**src/rtl/mips_pkg.sv**
```systemverilog
// mips_pkg: encodings shared by the MIPS multi-cycle control FSM and the ALU control decoder.
package mips_pkg;
    localparam logic [2:0] S_IDLE   = 3'd0;
    localparam logic [2:0] S_FETCH  = 3'd1;
    localparam logic [2:0] S_DECODE = 3'd2;
    localparam logic [2:0] S_EXEC   = 3'd3;
    localparam logic [2:0] S_MEM    = 3'd4;
    localparam logic [2:0] S_WB     = 3'd5;
    localparam logic [2:0] S_HALT   = 3'd6;

    localparam logic [5:0] OP_RTYPE  = 6'b000000;
    localparam logic [5:0] OP_REGIMM = 6'b000001;
    localparam logic [5:0] OP_J      = 6'b000010;
    localparam logic [5:0] OP_JAL    = 6'b000011;
    localparam logic [5:0] OP_BEQ    = 6'b000100;
    localparam logic [5:0] OP_BNE    = 6'b000101;
    localparam logic [5:0] OP_BLEZ   = 6'b000110;
    localparam logic [5:0] OP_BGTZ   = 6'b000111;
    localparam logic [5:0] OP_ADDIU  = 6'b001001;
    localparam logic [5:0] OP_SLTIU  = 6'b001011;
    localparam logic [5:0] OP_ANDI   = 6'b001100;
    localparam logic [5:0] OP_ORI    = 6'b001101;
    localparam logic [5:0] OP_XORI   = 6'b001110;
    localparam logic [5:0] OP_LUI    = 6'b001111;
    localparam logic [5:0] OP_LW     = 6'b100011;
    localparam logic [5:0] OP_SW     = 6'b101011;

    localparam logic [3:0] ALUOP_ADD    = 4'b0000;
    localparam logic [3:0] ALUOP_SUB    = 4'b0001;
    localparam logic [3:0] ALUOP_RTYPE  = 4'b0010;
    localparam logic [3:0] ALUOP_ADDU   = 4'b0011;
    localparam logic [3:0] ALUOP_AND    = 4'b0100;
    localparam logic [3:0] ALUOP_OR     = 4'b0101;
    localparam logic [3:0] ALUOP_XOR    = 4'b0110;
    localparam logic [3:0] ALUOP_SLTU   = 4'b0111;
    localparam logic [3:0] ALUOP_BNE    = 4'b1000;
    localparam logic [3:0] ALUOP_BGTZ   = 4'b1001;
    localparam logic [3:0] ALUOP_BLEZ   = 4'b1010;
    localparam logic [3:0] ALUOP_REGIMM = 4'b1011;

    typedef struct packed {
        logic [3:0] alu_op;
        logic       is_load;
        logic       is_store;
        logic       is_branch;
        logic       is_jump;
        logic       is_link;
        logic       legal;
    } dec_t;
endpackage

```
**src/rtl/mips_opcode_decode.sv**
```systemverilog
// mips_opcode_decode: combinational opcode classification and ALU operation class.
module mips_opcode_decode
    import mips_pkg::*;
(
    input  logic [5:0] opcode_i,
    output dec_t       dec_o
);
    always_comb begin
        dec_o       = '0;
        dec_o.legal = 1'b1;
        case (opcode_i)
            OP_RTYPE:  dec_o.alu_op = ALUOP_RTYPE;
            OP_LW:     dec_o.is_load = 1'b1;
            OP_SW:     dec_o.is_store = 1'b1;
            OP_ADDIU:  dec_o.alu_op = ALUOP_ADDU;
            OP_ANDI:   dec_o.alu_op = ALUOP_AND;
            OP_ORI:    dec_o.alu_op = ALUOP_OR;
            OP_XORI:   dec_o.alu_op = ALUOP_XOR;
            OP_SLTIU:  dec_o.alu_op = ALUOP_SLTU;
            OP_BEQ:    begin dec_o.alu_op = ALUOP_SUB;    dec_o.is_branch = 1'b1; end
            OP_BNE:    begin dec_o.alu_op = ALUOP_BNE;    dec_o.is_branch = 1'b1; end
            OP_BGTZ:   begin dec_o.alu_op = ALUOP_BGTZ;   dec_o.is_branch = 1'b1; end
            OP_BLEZ:   begin dec_o.alu_op = ALUOP_BLEZ;   dec_o.is_branch = 1'b1; end
            OP_REGIMM: begin dec_o.alu_op = ALUOP_REGIMM; dec_o.is_branch = 1'b1; end
            OP_J:      dec_o.is_jump = 1'b1;
            OP_JAL:    begin dec_o.is_jump = 1'b1; dec_o.is_link = 1'b1; end
            OP_LUI:    dec_o.alu_op = ALUOP_ADD;
            default:   dec_o.legal = 1'b0;
        endcase
    end
endmodule

```
**src/rtl/mips_control_fsm.sv**
```systemverilog
// mips_control_fsm: multi-cycle MIPS main control; sequences FETCH..WB and drives datapath strobes.
module mips_control_fsm
    import mips_pkg::*;
(
    input  logic       clk,
    input  logic       rst_n,
    input  logic [5:0] opcode,
    input  logic       pc_is_zero,
    input  logic       mem_waitrequest,
    output logic       mem_read,
    output logic       mem_write,
    output logic       ir_write,
    output logic       pc_write,
    output logic       pc_write_cond,
    output logic       reg_write,
    output logic       mem_to_reg,
    output logic [3:0] alu_op,
    output logic [2:0] state,
    output logic       active,
    output logic       illegal_instr
);
    logic [2:0] state_q, state_d;
    dec_t       dec;

    mips_opcode_decode u_dec (.opcode_i(opcode), .dec_o(dec));

    always_ff @(posedge clk or negedge rst_n) begin
        if (!rst_n) state_q <= S_IDLE;
        else        state_q <= state_d;
    end

    always_comb begin
        state_d       = state_q;
        mem_read      = 1'b0;
        mem_write     = 1'b0;
        ir_write      = 1'b0;
        pc_write      = 1'b0;
        pc_write_cond = 1'b0;
        reg_write     = 1'b0;
        mem_to_reg    = 1'b0;
        alu_op        = ALUOP_ADD;
        illegal_instr = 1'b0;
        case (state_q)
            S_IDLE:   state_d = S_FETCH;
            S_FETCH: begin
                if (pc_is_zero) state_d = S_HALT;
                else begin
                    mem_read = 1'b1;
                    ir_write = !mem_waitrequest;
                    pc_write = !mem_waitrequest;
                    state_d  = mem_waitrequest ? S_FETCH : S_DECODE;
                end
            end
            S_DECODE: begin
                illegal_instr = !dec.legal;
                state_d       = dec.legal ? S_EXEC : S_FETCH;
            end
            S_EXEC: begin
                alu_op        = dec.alu_op;
                pc_write_cond = dec.is_branch;
                pc_write      = dec.is_jump;
                // jal still needs WB to write the link register
                state_d = (dec.is_load || dec.is_store) ? S_MEM :
                          (dec.is_branch || (dec.is_jump && !dec.is_link)) ? S_FETCH : S_WB;
            end
            S_MEM: begin
                mem_read  = dec.is_load;
                mem_write = dec.is_store;
                if (!mem_waitrequest) state_d = dec.is_load ? S_WB : S_FETCH;
            end
            S_WB: begin
                reg_write  = 1'b1;
                mem_to_reg = dec.is_load;
                state_d    = S_FETCH;
            end
            default: state_d = state_q;
        endcase
    end

    assign state  = state_q;
    assign active = state_q != S_HALT;
endmodule
```
**config.mk**
```make
export PLATFORM = asap7
export DESIGN_NAME = mips_control_fsm
export DESIGN_NICKNAME = d
export VERILOG_FILES = /design/src/rtl/mips_pkg.sv /design/src/rtl/mips_opcode_decode.sv /design/src/rtl/mips_control_fsm.sv
export SDC_FILE = /design/constraint.sdc
export NUM_CORES = 1
export LEC_CHECK = 0
export BUFFER_PORTS_ARGS = -buffer_cell BUFx4_ASAP7_75t_R
export CORE_UTILIZATION = 49
export CORNER = TC
export CTS_BUF_LIST = BUFx4_ASAP7_75t_R BUFx8_ASAP7_75t_R BUFx16f_ASAP7_75t_R
export CTS_CLUSTER_SIZE = 8
export DETAILED_ROUTE_END_ITERATION = 10
export HOLD_SLACK_MARGIN = 6.0
export PLACE_DENSITY = 0.8
export SLEW_MARGIN = 30
export SYNTH_ARGS = -nofsm -noshare
export SYNTH_HDL_FRONTEND = slang
export SYNTH_SLANG_ARGS = --single-unit
```
**constraint.sdc**
```tcl
# times in ps, capacitances in fF
create_clock -name clk -period 250 [get_ports clk]
set_input_delay 37.5 -clock clk [delete_from_list [all_inputs] [get_ports clk]]
set_output_delay 37.5 -clock clk [all_outputs]
set_load 5 [all_outputs]
```
; ---- Yosys cells after proc, flatten, opt, wreduce, memory -nomap -nowiden
; Cells that the tools add are included.
[classes]
reduce_logical = 14
n_mux = 26
n_eq_ne = 22
[ops]
columns = op, n
row1 = one-hot mux 4 bit (11 select lines), 1
row2 = equality test 6 x 4 -> 1 bit (second input constant), 6
row3 = equality test 6 x 3 -> 1 bit (second input constant), 4
row4 = OR reduction 16 bit, 1
row5 = 2-to-1 mux 3 bit, 5
row6 = one-hot mux 3 bit (5 select lines), 1
row7 = 2-to-1 mux 1 bit, 14
row8 = equality test 6 x 2 -> 1 bit (second input constant), 2
row9 = equality test 6 bit (second input constant), 2
row10 = equality test 3 x 2 -> 1 bit (second input constant), 2
row11 = equality test 3 bit (second input constant), 2
row12 = equality test 6 x 1 -> 1 bit (second input constant), 1
row13 = zero test 6 bit, 1
row14 = nonzero test 5 bit, 1
row15 = OR reduction 5 bit, 1
row16 = 2-to-1 mux 2 bit, 2
row17 = 2-to-1 mux 4 bit, 1
row18 = one-hot mux 1 bit (2 select lines), 2
row19 = OR reduction 2 bit, 2
row20 = equality test 3 x 1 -> 1 bit (second input constant), 1
row21 = zero test 1 bit, 3
row22 = zero test 3 bit, 1
row23 = != test 3 bit (second input constant), 1
row24 = logical OR 1 bit, 2
row25 = 3 further kinds, 3
[word_totals]
output_inout_bits = 16
ff_bits = 3

; ---- Logic depth before layout (Yosys ltp)
; Gate-level depths: netlist of the first run.
[depth]
word_depth = 8
depth_mapped = 5

; ---- Cells and area by module
; From an unflattened synthesis of the first run, not the netlist that was laid out.
[unflattened]
cells_unflattened = 72
area_unflattened_um2 = 7.465
[modules_own_cells]
columns = mod, n_inst, seq_area_each_um2, cells_each, area_per_inst_um2
row1 = mips_control_fsm, 1, 1.137, 39, 4.287
row2 = mips_opcode_decode, 1, 0.000, 33, 3.178

; ---- Worst setup path before layout of the first run
; No wires, ideal clock.
[synth_path]
kind = register to output
startpoint = register state_q[0], in the netlist state[0]
endpoint = output port alu_op[3]
setup_slack_ps = -11.1
stages_incl_launch_ff = 5
arrival_time_ps = 223.6
required_ps = 212.5
path_buffers = 0
cell_sequence = DFFASRHQNx1 > INVx6 > AND3x4 > AND5x2 > OA21x2
[synth_via]
elab_chain_cells = 2
[synth_rtl]
columns = item, line
row1 = "start, declared", mips_control_fsm.sv:22  ; logic [2:0] state_q, state_d;
row2 = "start signal, assigned", mips_control_fsm.sv:29  ; else state_q <= state_d;
row3 = equality test 3 x 2 -> 1 bit, mips_control_fsm.sv:43  ; case (state_q)
row4 = 2-to-1 mux 4 bit, mips_control_fsm.sv:43
row5 = "end, declared", mips_control_fsm.sv:17  ; output logic [3:0] alu_op,
; Every way passes these cells.

; ---- Worst setup path after layout of the first run
[layout_path]
startpoint = register state_q[0], in the netlist state[0]
endpoint = output port alu_op[0]
; Same word-level chain as after synthesis.

==> impl_metrics.json, run 1 <==
{
  "worst-path-max-fanout": 4,
  "net_count_of_the_finished_layout": 126,
  "placed_cell_area_um2": 11.8,
  "syn-instance-count": 76,
  "fin_skew_ps": 0.645,
  "fraction_of_registers_with_async_set_reset_pct": 100,
  "final_routed_wire_length_divided_by_cell_count_um": 1.48,
  "io_pins": 26,
  "globalRouteTotalUtil_pct": 7.57,
  "postSynth.topFlopCell": "DFFASRHQNx1_ASAP7_75t_R",
  "routabilityCongestion": 0.461,
  "root_buffer": "BUFx4_ASAP7_75t_R",
  "synthesis.area_per_instance_um2": 0.110,
  "post_route_drc_violation_count": 0,
  "pin_count_of_the_biggest_net_entering_global_routing": 14,
  "netlist_area_um2": 8.38,
  "largest_cells_by_area_after_synthesis": "DFFASRHQNx1_ASAP7_75t_R (14%), AO21x1_ASAP7_75t_R (9.4%), AND2x2_ASAP7_75t_R (6.3%)",
  "globalRoute.totalOverflow": 0,
  "finalSetupViolCount": 11,
  "outcome": "complete, but fails checks",
  "vdd_drop_max_uv": 6930,
  "worst_path_setup_slack_after_routing_ps": -32.3,
  "synthesis.yosys.warnings": 1,
  "clock_sink_count": 3,
  "worst-slew-pin-transition_ps": 52.6,
  "post-synth-top-area-fraction_pct": 13.6,
  "firstDrtPassIters": 3,
  "report.final.hold_viol_count": 0,
  "routed_via_density": 5.88,
  "floorplan.die.height_um": 6.14,
  "dp_cells": 132,
  "end_kind": "output pin",
  "max-slew-margin-rel_pct": 83.6,
  "wl_m4_um": 19,
  "timing.setup.critical_path_class": "flop to output pin",
  "max-clock-path-buffers": 2,
  "drive_above_1_share_pct": 61.7,
  "final_antenna_net_count": 0,
  "drt-total-wl_um": 215,
  "fp.coreArea_um2": 16.6,
  "post_synth_most_frequent_cells": "AO21x1_ASAP7_75t_R (9), AND2x2_ASAP7_75t_R (6), AND3x1_ASAP7_75t_R (6), INVx1_ASAP7_75t_R (5), NAND2x1_ASAP7_75t_R (5)",
  "worstHoldPathType": "primary input to async pin",
  "fin_area_um2": 14.2,
  "antennaDiodeCount": 0,
  "register_bit_count_reported_by_yosys": 3,
  "dr.first_iter.drc_count": 30,
  "port-buffer-count": 25,
  "largest_register_ff_count": 3,
  "timing.final.crit_period_ps": 282,
  "top_signal_layer_used": "M5",
  "cts-htree-levels": 1,
  "vias_in_the_first_global_route": 800,
  "finish.cell_count_without_fillers": 145,
  "final-max-slew-violation-count": 0,
  "synth-seq-area-share_pct": 13.6,
  "cts_made_buffers": 3,
  "vias": 852,
  "floorplan.initialDensity_pct": 50.4,
  "total_leakage_power_nw": 15.1,
  "synth_largest_area_cell": "DFFASRHQNx1_ASAP7_75t_R",
  "crit_required_ps": 213,
  "wire_length_of_the_first_global_routing_pass_um": 349,
  "timing.critical_path.arrival_ps": 245,
  "layout-area-overhead-vs-synth_pct": 69.2,
  "die-area_um2": 37.7,
  "final_min_period_over_clock_period_pct": 113,
  "worst_setup_hold_path_clk_slew_ps": 10,
  "maxCapViolCount": 0,
  "post_route_m2_wirelength_um": 74,
  "cts_tree": "built",
  "worst_setup_path_start_kind": "flop",
  "floorplan.rows": 15,
  "max_clock_freq_mhz": 3540,
  "synth_most_common_cell": "AO21x1_ASAP7_75t_R",
  "m3_wire_len_um": 109,
  "hold_slack_ps": 22.2,
  "synth.distinct_cells": 28,
  "die_x_um": 6.14,
  "dp.final_hpwl_um": 152,
  "worst_skew_pair_later_pin_latency_ps": 44,
  "failed_checks": "negative setup slack",
  "pre_cts_slack_ps": 6.71,
  "grt_setup_unrepaired": "true",
  "power-per-cell-area_nw_per_um2": 21200
}
## per-layer routing
layer	vias up	GRT usage (%)
M7	-	0
M6	0	0
M5	0	3.64
M4	14	2.25
M3	51	16.0
M2	444	15.0
M1	343	-
## metrics by stage
step | total power, mW | setup TNS (ps) | utilization [%]
after floorplan | 0.163 | -6.12 | -
after global placement | 0.207 | 0 | 70.7
after detailed placement | 0.209 | 0 | 70.7
after CTS | 0.295 | -202 | 84.5
after global routing | 0.309 | -265 | 85.4
final | 0.300 | -204 | 85.4
## cell type report
type / instances / area, um^2
clock buffer: 4 / 0.408
fill: 69 / 2.43
inverter: 11 / 0.671
multi-input combinational: 55 / 6.39
sequential: 3 / 1.14
tap: 30 / 0.875
tie: 3 / 0.131
timing repair buffer: 39 / 4.58
## worst max-delay path, cell delays in order, from the launching register on
cell and delay [ps]:
DFFASRHQNx1_ASAP7_75t_R 73, INVx6_ASAP7_75t_R 12, AND3x4_ASAP7_75t_R 26, AND3x4_ASAP7_75t_R 29, OA211x2_ASAP7_75t_R 37, BUFx6f_ASAP7_75t_R 21
## layout by cell type, fill, tap and decap left out, drive strengths merged, types with 2 or more instances in the layout
master	instances
AND2	6
AND3	7
AND4	4
AND5	4
AO21	9
BUF	43
DFFASRHQN	3
INV	11
NAND2	5
NOR2	3
OA21	4
OA211	2
OAI22	2
OR3	4
TIEHI	3
XNOR2	2
## power by group
| part | internal [mW] | switching, mW | leakage, nW |
|---|---|---|---|
| logic | 0.121 | 0.110 | 14.1 |
| registers | 0.0253 | 0.00870 | 0.532 |
| clock network | 0.0282 | 0.00760 | 0.477 |
| total | 0.175 | 0.126 | 15.1 |
## kinds of logic after synthesis
group | synth area share, %
AO/OA/AOI/OAI | 27.1
XOR/XNOR | 3.83
buffers and inverters | 14.8
flip-flops | 13.6
other | 0.522
AND/OR/NAND/NOR | 40.2
## what timing repair did
action                     CTS  global route
resized for setup           39             3
setup endpoints to repair   13            13
hold endpoints to repair     3             0
hold buffers                 2             0
pin swaps                    7             1
setup buffers                6             1
## worst paths after layout
kind                                            from              endpoint  slack [ps]  cells past startpoint
worst max-delay path            state[0]$_DFFE_PN0P_             alu_op[0]         -32                      5
worst min-delay path                           rst_n  state[2]$_DFFE_PN0P_          22                      3
worst max register to register  state[0]$_DFFE_PN0P_  state[1]$_DFFE_PN0P_           7                      7
worst min register to register  state[1]$_DFFE_PN0P_  state[0]$_DFFE_PN0P_          98                      3
max in group asynchronous                      rst_n  state[0]$_DFFE_PN0P_         214                      3
min in group clk                     mem_waitrequest  state[0]$_DFFE_PN0P_          33                      3
(Power assumes the default switching activity.)
==> run 2, diff against run 1 <==
--- a/config.mk
+++ b/config.mk
@@ -14,2 +14,3 @@
 export HOLD_SLACK_MARGIN = 6.0
+export MAX_ROUTING_LAYER = M5
 export PLACE_DENSITY = 0.8
==> constraint.sdc (replaced) <==
# times in ps, capacitances in fF
create_clock -name clk -period 250 [get_ports clk]
set_input_delay 12.5 -clock clk [delete_from_list [all_inputs] [get_ports clk]]
set_output_delay 12.5 -clock clk [all_outputs]
set_load 5 [all_outputs]
==> run 2 against run 1 <==
Compared with the run above: the run still ends with negative setup slack unresolved; design area decreased by 6.1%; critical path depth unchanged; die area unchanged; routed wire length increased by 4.2%; combinational power decreased by 12%; register-to-register slack improved by 30 ps; first-iteration DRC count decreased by 23%; total power decreased by 8.7%; worst setup slack improved by 18 ps; global-route usage increased by 2.2 points; largest cell class unchanged.
==> impl_metrics.json, run 2 (synthesis results as in run 1) <==
{
  "tns_ps": -45.5,
  "timing.setup.critical_path_class": "flop to output pin",
  "firstDrtPassIters": 3,
  "worst-path-max-fanout": 3,
  "total_leakage_power_nw": 13.2,
  "postLayoutCoreUtil_pct": 80.2,
  "globalRoute.totalOverflow": 0,
  "max_clock_freq_mhz": 3790,
  "dp_cells": 130,
  "antennaDiodeCount": 0,
  "post-layout-total-power_mw": 0.274,
  "die_x_um": 6.14,
  "seq_area_um2": 1.14,
  "dr.first_iter.drc_count": 23,
  "cts_tree": "built",
  "floorplan.die.height_um": 6.14,
  "report.final.hold_viol_count": 0,
  "wire_length_of_the_first_global_routing_pass_um": 346,
  "max-clock-path-buffers": 2,
  "clock_sink_count": 3,
  "critical_path.max_stage_delay_ps": 76,
  "final_min_period_over_clock_period_pct": 106,
  "worst_setup_hold_path_clk_slew_ps": 10,
  "power-per-cell-area_nw_per_um2": 20600,
  "dp.final_hpwl_um": 159,
  "fillers": 89,
  "finish.cell_count_without_fillers": 142,
  "drt-total-wl_um": 224,
  "timing.final.crit_period_ps": 264,
  "layout_commonest_cell": "BUFx4_ASAP7_75t_R",
  "vdd_drop_max_uv": 9200,
  "post_route_m2_wirelength_um": 77,
  "multi_input_comb_area_um2": 6.31,
  "root_buffer": "BUFx4_ASAP7_75t_R",
  "globalRouteTotalUtil_pct": 9.73,
  "failed_checks": "negative setup slack",
  "vias": 850,
  "routed_via_density": 5.99,
  "cp_cell_sequence": "INVx6 -> AND3x4 -> AND5x2 -> OA21x2 -> BUFx6f",
  "drive_above_1_share_pct": 58.9,
  "routabilityCongestion": 0.503,
  "worstHoldPathType": "primary input to flop",
  "timing.critical_path.arrival_ps": 252,
  "io_pins": 26,
  "worst-slew-pin-transition_ps": 60.1,
  "die-area_um2": 37.7,
  "port-buffer-count": 25,
  "floorplan.initialDensity_pct": 50.4,
  "final_antenna_net_count": 0,
  "vias_in_the_first_global_route": 821,
  "maxCapViolCount": 0,
  "layout-area-overhead-vs-synth_pct": 59.0,
  "largest_register_ff_count": 3,
  "slowest_stage": "DFFASRHQNx1_ASAP7_75t_R",
  "cp_top_family": "flip-flops",
  "post_route_drc_violation_count": 0,
  "cts-htree-levels": 1,
  "worst_path_setup_slack_after_routing_ps": -14.1,
  "wl_m4_um": 14,
  "final-max-slew-violation-count": 0,
  "pre_cts_slack_ps": 23.0,
  "max-slew-margin-rel_pct": 81.2,
  "worst_setup_path_start_kind": "flop",
  "m3_wire_len_um": 115,
  "outcome": "complete, but fails checks",
  "net_count_of_the_finished_layout": 123,
  "worst_skew_pair_later_pin_latency_ps": 44,
  "path_buf_inv": 2,
  "grt_setup_unrepaired": "true",
  "pin_count_of_the_biggest_net_entering_global_routing": 14,
  "fin_skew_ps": 0.735,
  "fp.coreArea_um2": 16.6,
  "cts_made_buffers": 3,
  "finalSetupViolCount": 6,
  "end_kind": "output pin",
  "most-common-layout-cells": "BUFx4_ASAP7_75t_R (23), AO21x1_ASAP7_75t_R (9), BUFx6f_ASAP7_75t_R (7), BUFx3_ASAP7_75t_R (6)",
  "final_routed_wire_length_divided_by_cell_count_um": 1.58,
  "crit_required_ps": 238,
  "floorplan.rows": 15
}
[run 2: changes by cell type in the layout (fill, tap and decap cells not counted)]
cell	delta
NAND2x1_ASAP7_75t_R	+1
BUFx6f_ASAP7_75t_R	-9
AND3x2_ASAP7_75t_R	-1
BUFx4f_ASAP7_75t_R	-1
AND3x1_ASAP7_75t_R	+1
INVx4_ASAP7_75t_R	-1
BUFx4_ASAP7_75t_R	+7
INVx2_ASAP7_75t_R	+1
BUFx2_ASAP7_75t_R	+1
BUFx5_ASAP7_75t_R	-1
NAND2x2_ASAP7_75t_R	-1
[run 2: worst reg2reg max path, stage by stage (launching register included)]
cell and delay [ps]:
DFFASRHQNx1_ASAP7_75t_R 76, INVx6_ASAP7_75t_R 15, BUFx6f_ASAP7_75t_R 21, AND4x1_ASAP7_75t_R 37
OR3x1_ASAP7_75t_R 21, AO31x2_ASAP7_75t_R 26
[run 2: final timing paths]
kind                                       from  cells after the start              endpoint  slack, ps
max in group asynchronous                 rst_n                      4  state[0]$_DFFE_PN0P_        223
max                        state[0]$_DFFE_PN0P_                      5             alu_op[3]        -14
min in group asynchronous                 rst_n                      4  state[1]$_DFFE_PN0P_         12
min                             mem_waitrequest                      3  state[0]$_DFFE_PN0P_          7
max reg2reg                state[0]$_DFFE_PN0P_                      5  state[1]$_DFFE_PN0P_         37
min reg2reg                state[1]$_DFFE_PN0P_                      3  state[0]$_DFFE_PN0P_         99
[run 2: repair_timing]
item / in CTS / in global routing
pin swaps: 0 / 2
hold buffers: 3 / 0
endpoints found under the hold margin: 3 / 0
setup endpoints to repair: 8 / 10
setup buffers: 1 / 4
resized for setup: 10 / 8
gates cloned: 0 / 0
[run 2: through the flow]
stage | hold slack, ps | cell area [um^2]
5_1_grt | 6.05 | 13.3
3_3_place_gp | 10.6 | 11.6
6_report | 6.62 | 13.3
3_5_place_dp | 10.7 | 11.6
2_1_floorplan | -8.66 | 8.47
4_1_cts | 6.72 | 12.5
[run 2: layout make-up]
class	count	area share, %
multi-input cells	55	47.4
repair buffers	36	28.7
flip-flops and latches	3	8.53
well taps	30	6.56
inverters	11	4.81
clock buffers	4	3.06
tie cells	3	0.985
[run 2: routing by layer]
layer,part of all wire [%],track usage [%],up-vias
M6,0,-,0
M7,0,-,-
M3,51,15.1,45
M1,-,-,337
M5,7.6,4.49,0
M4,6.3,2.36,24
M2,34,14.6,444
[run 2: report_power, final]
part | switching (mW) | total, mW | internal (mW)
clock network | 0.00777 | 0.0360 | 0.0282
registers | 0.00890 | 0.0342 | 0.0253
logic | 0.103 | 0.204 | 0.101
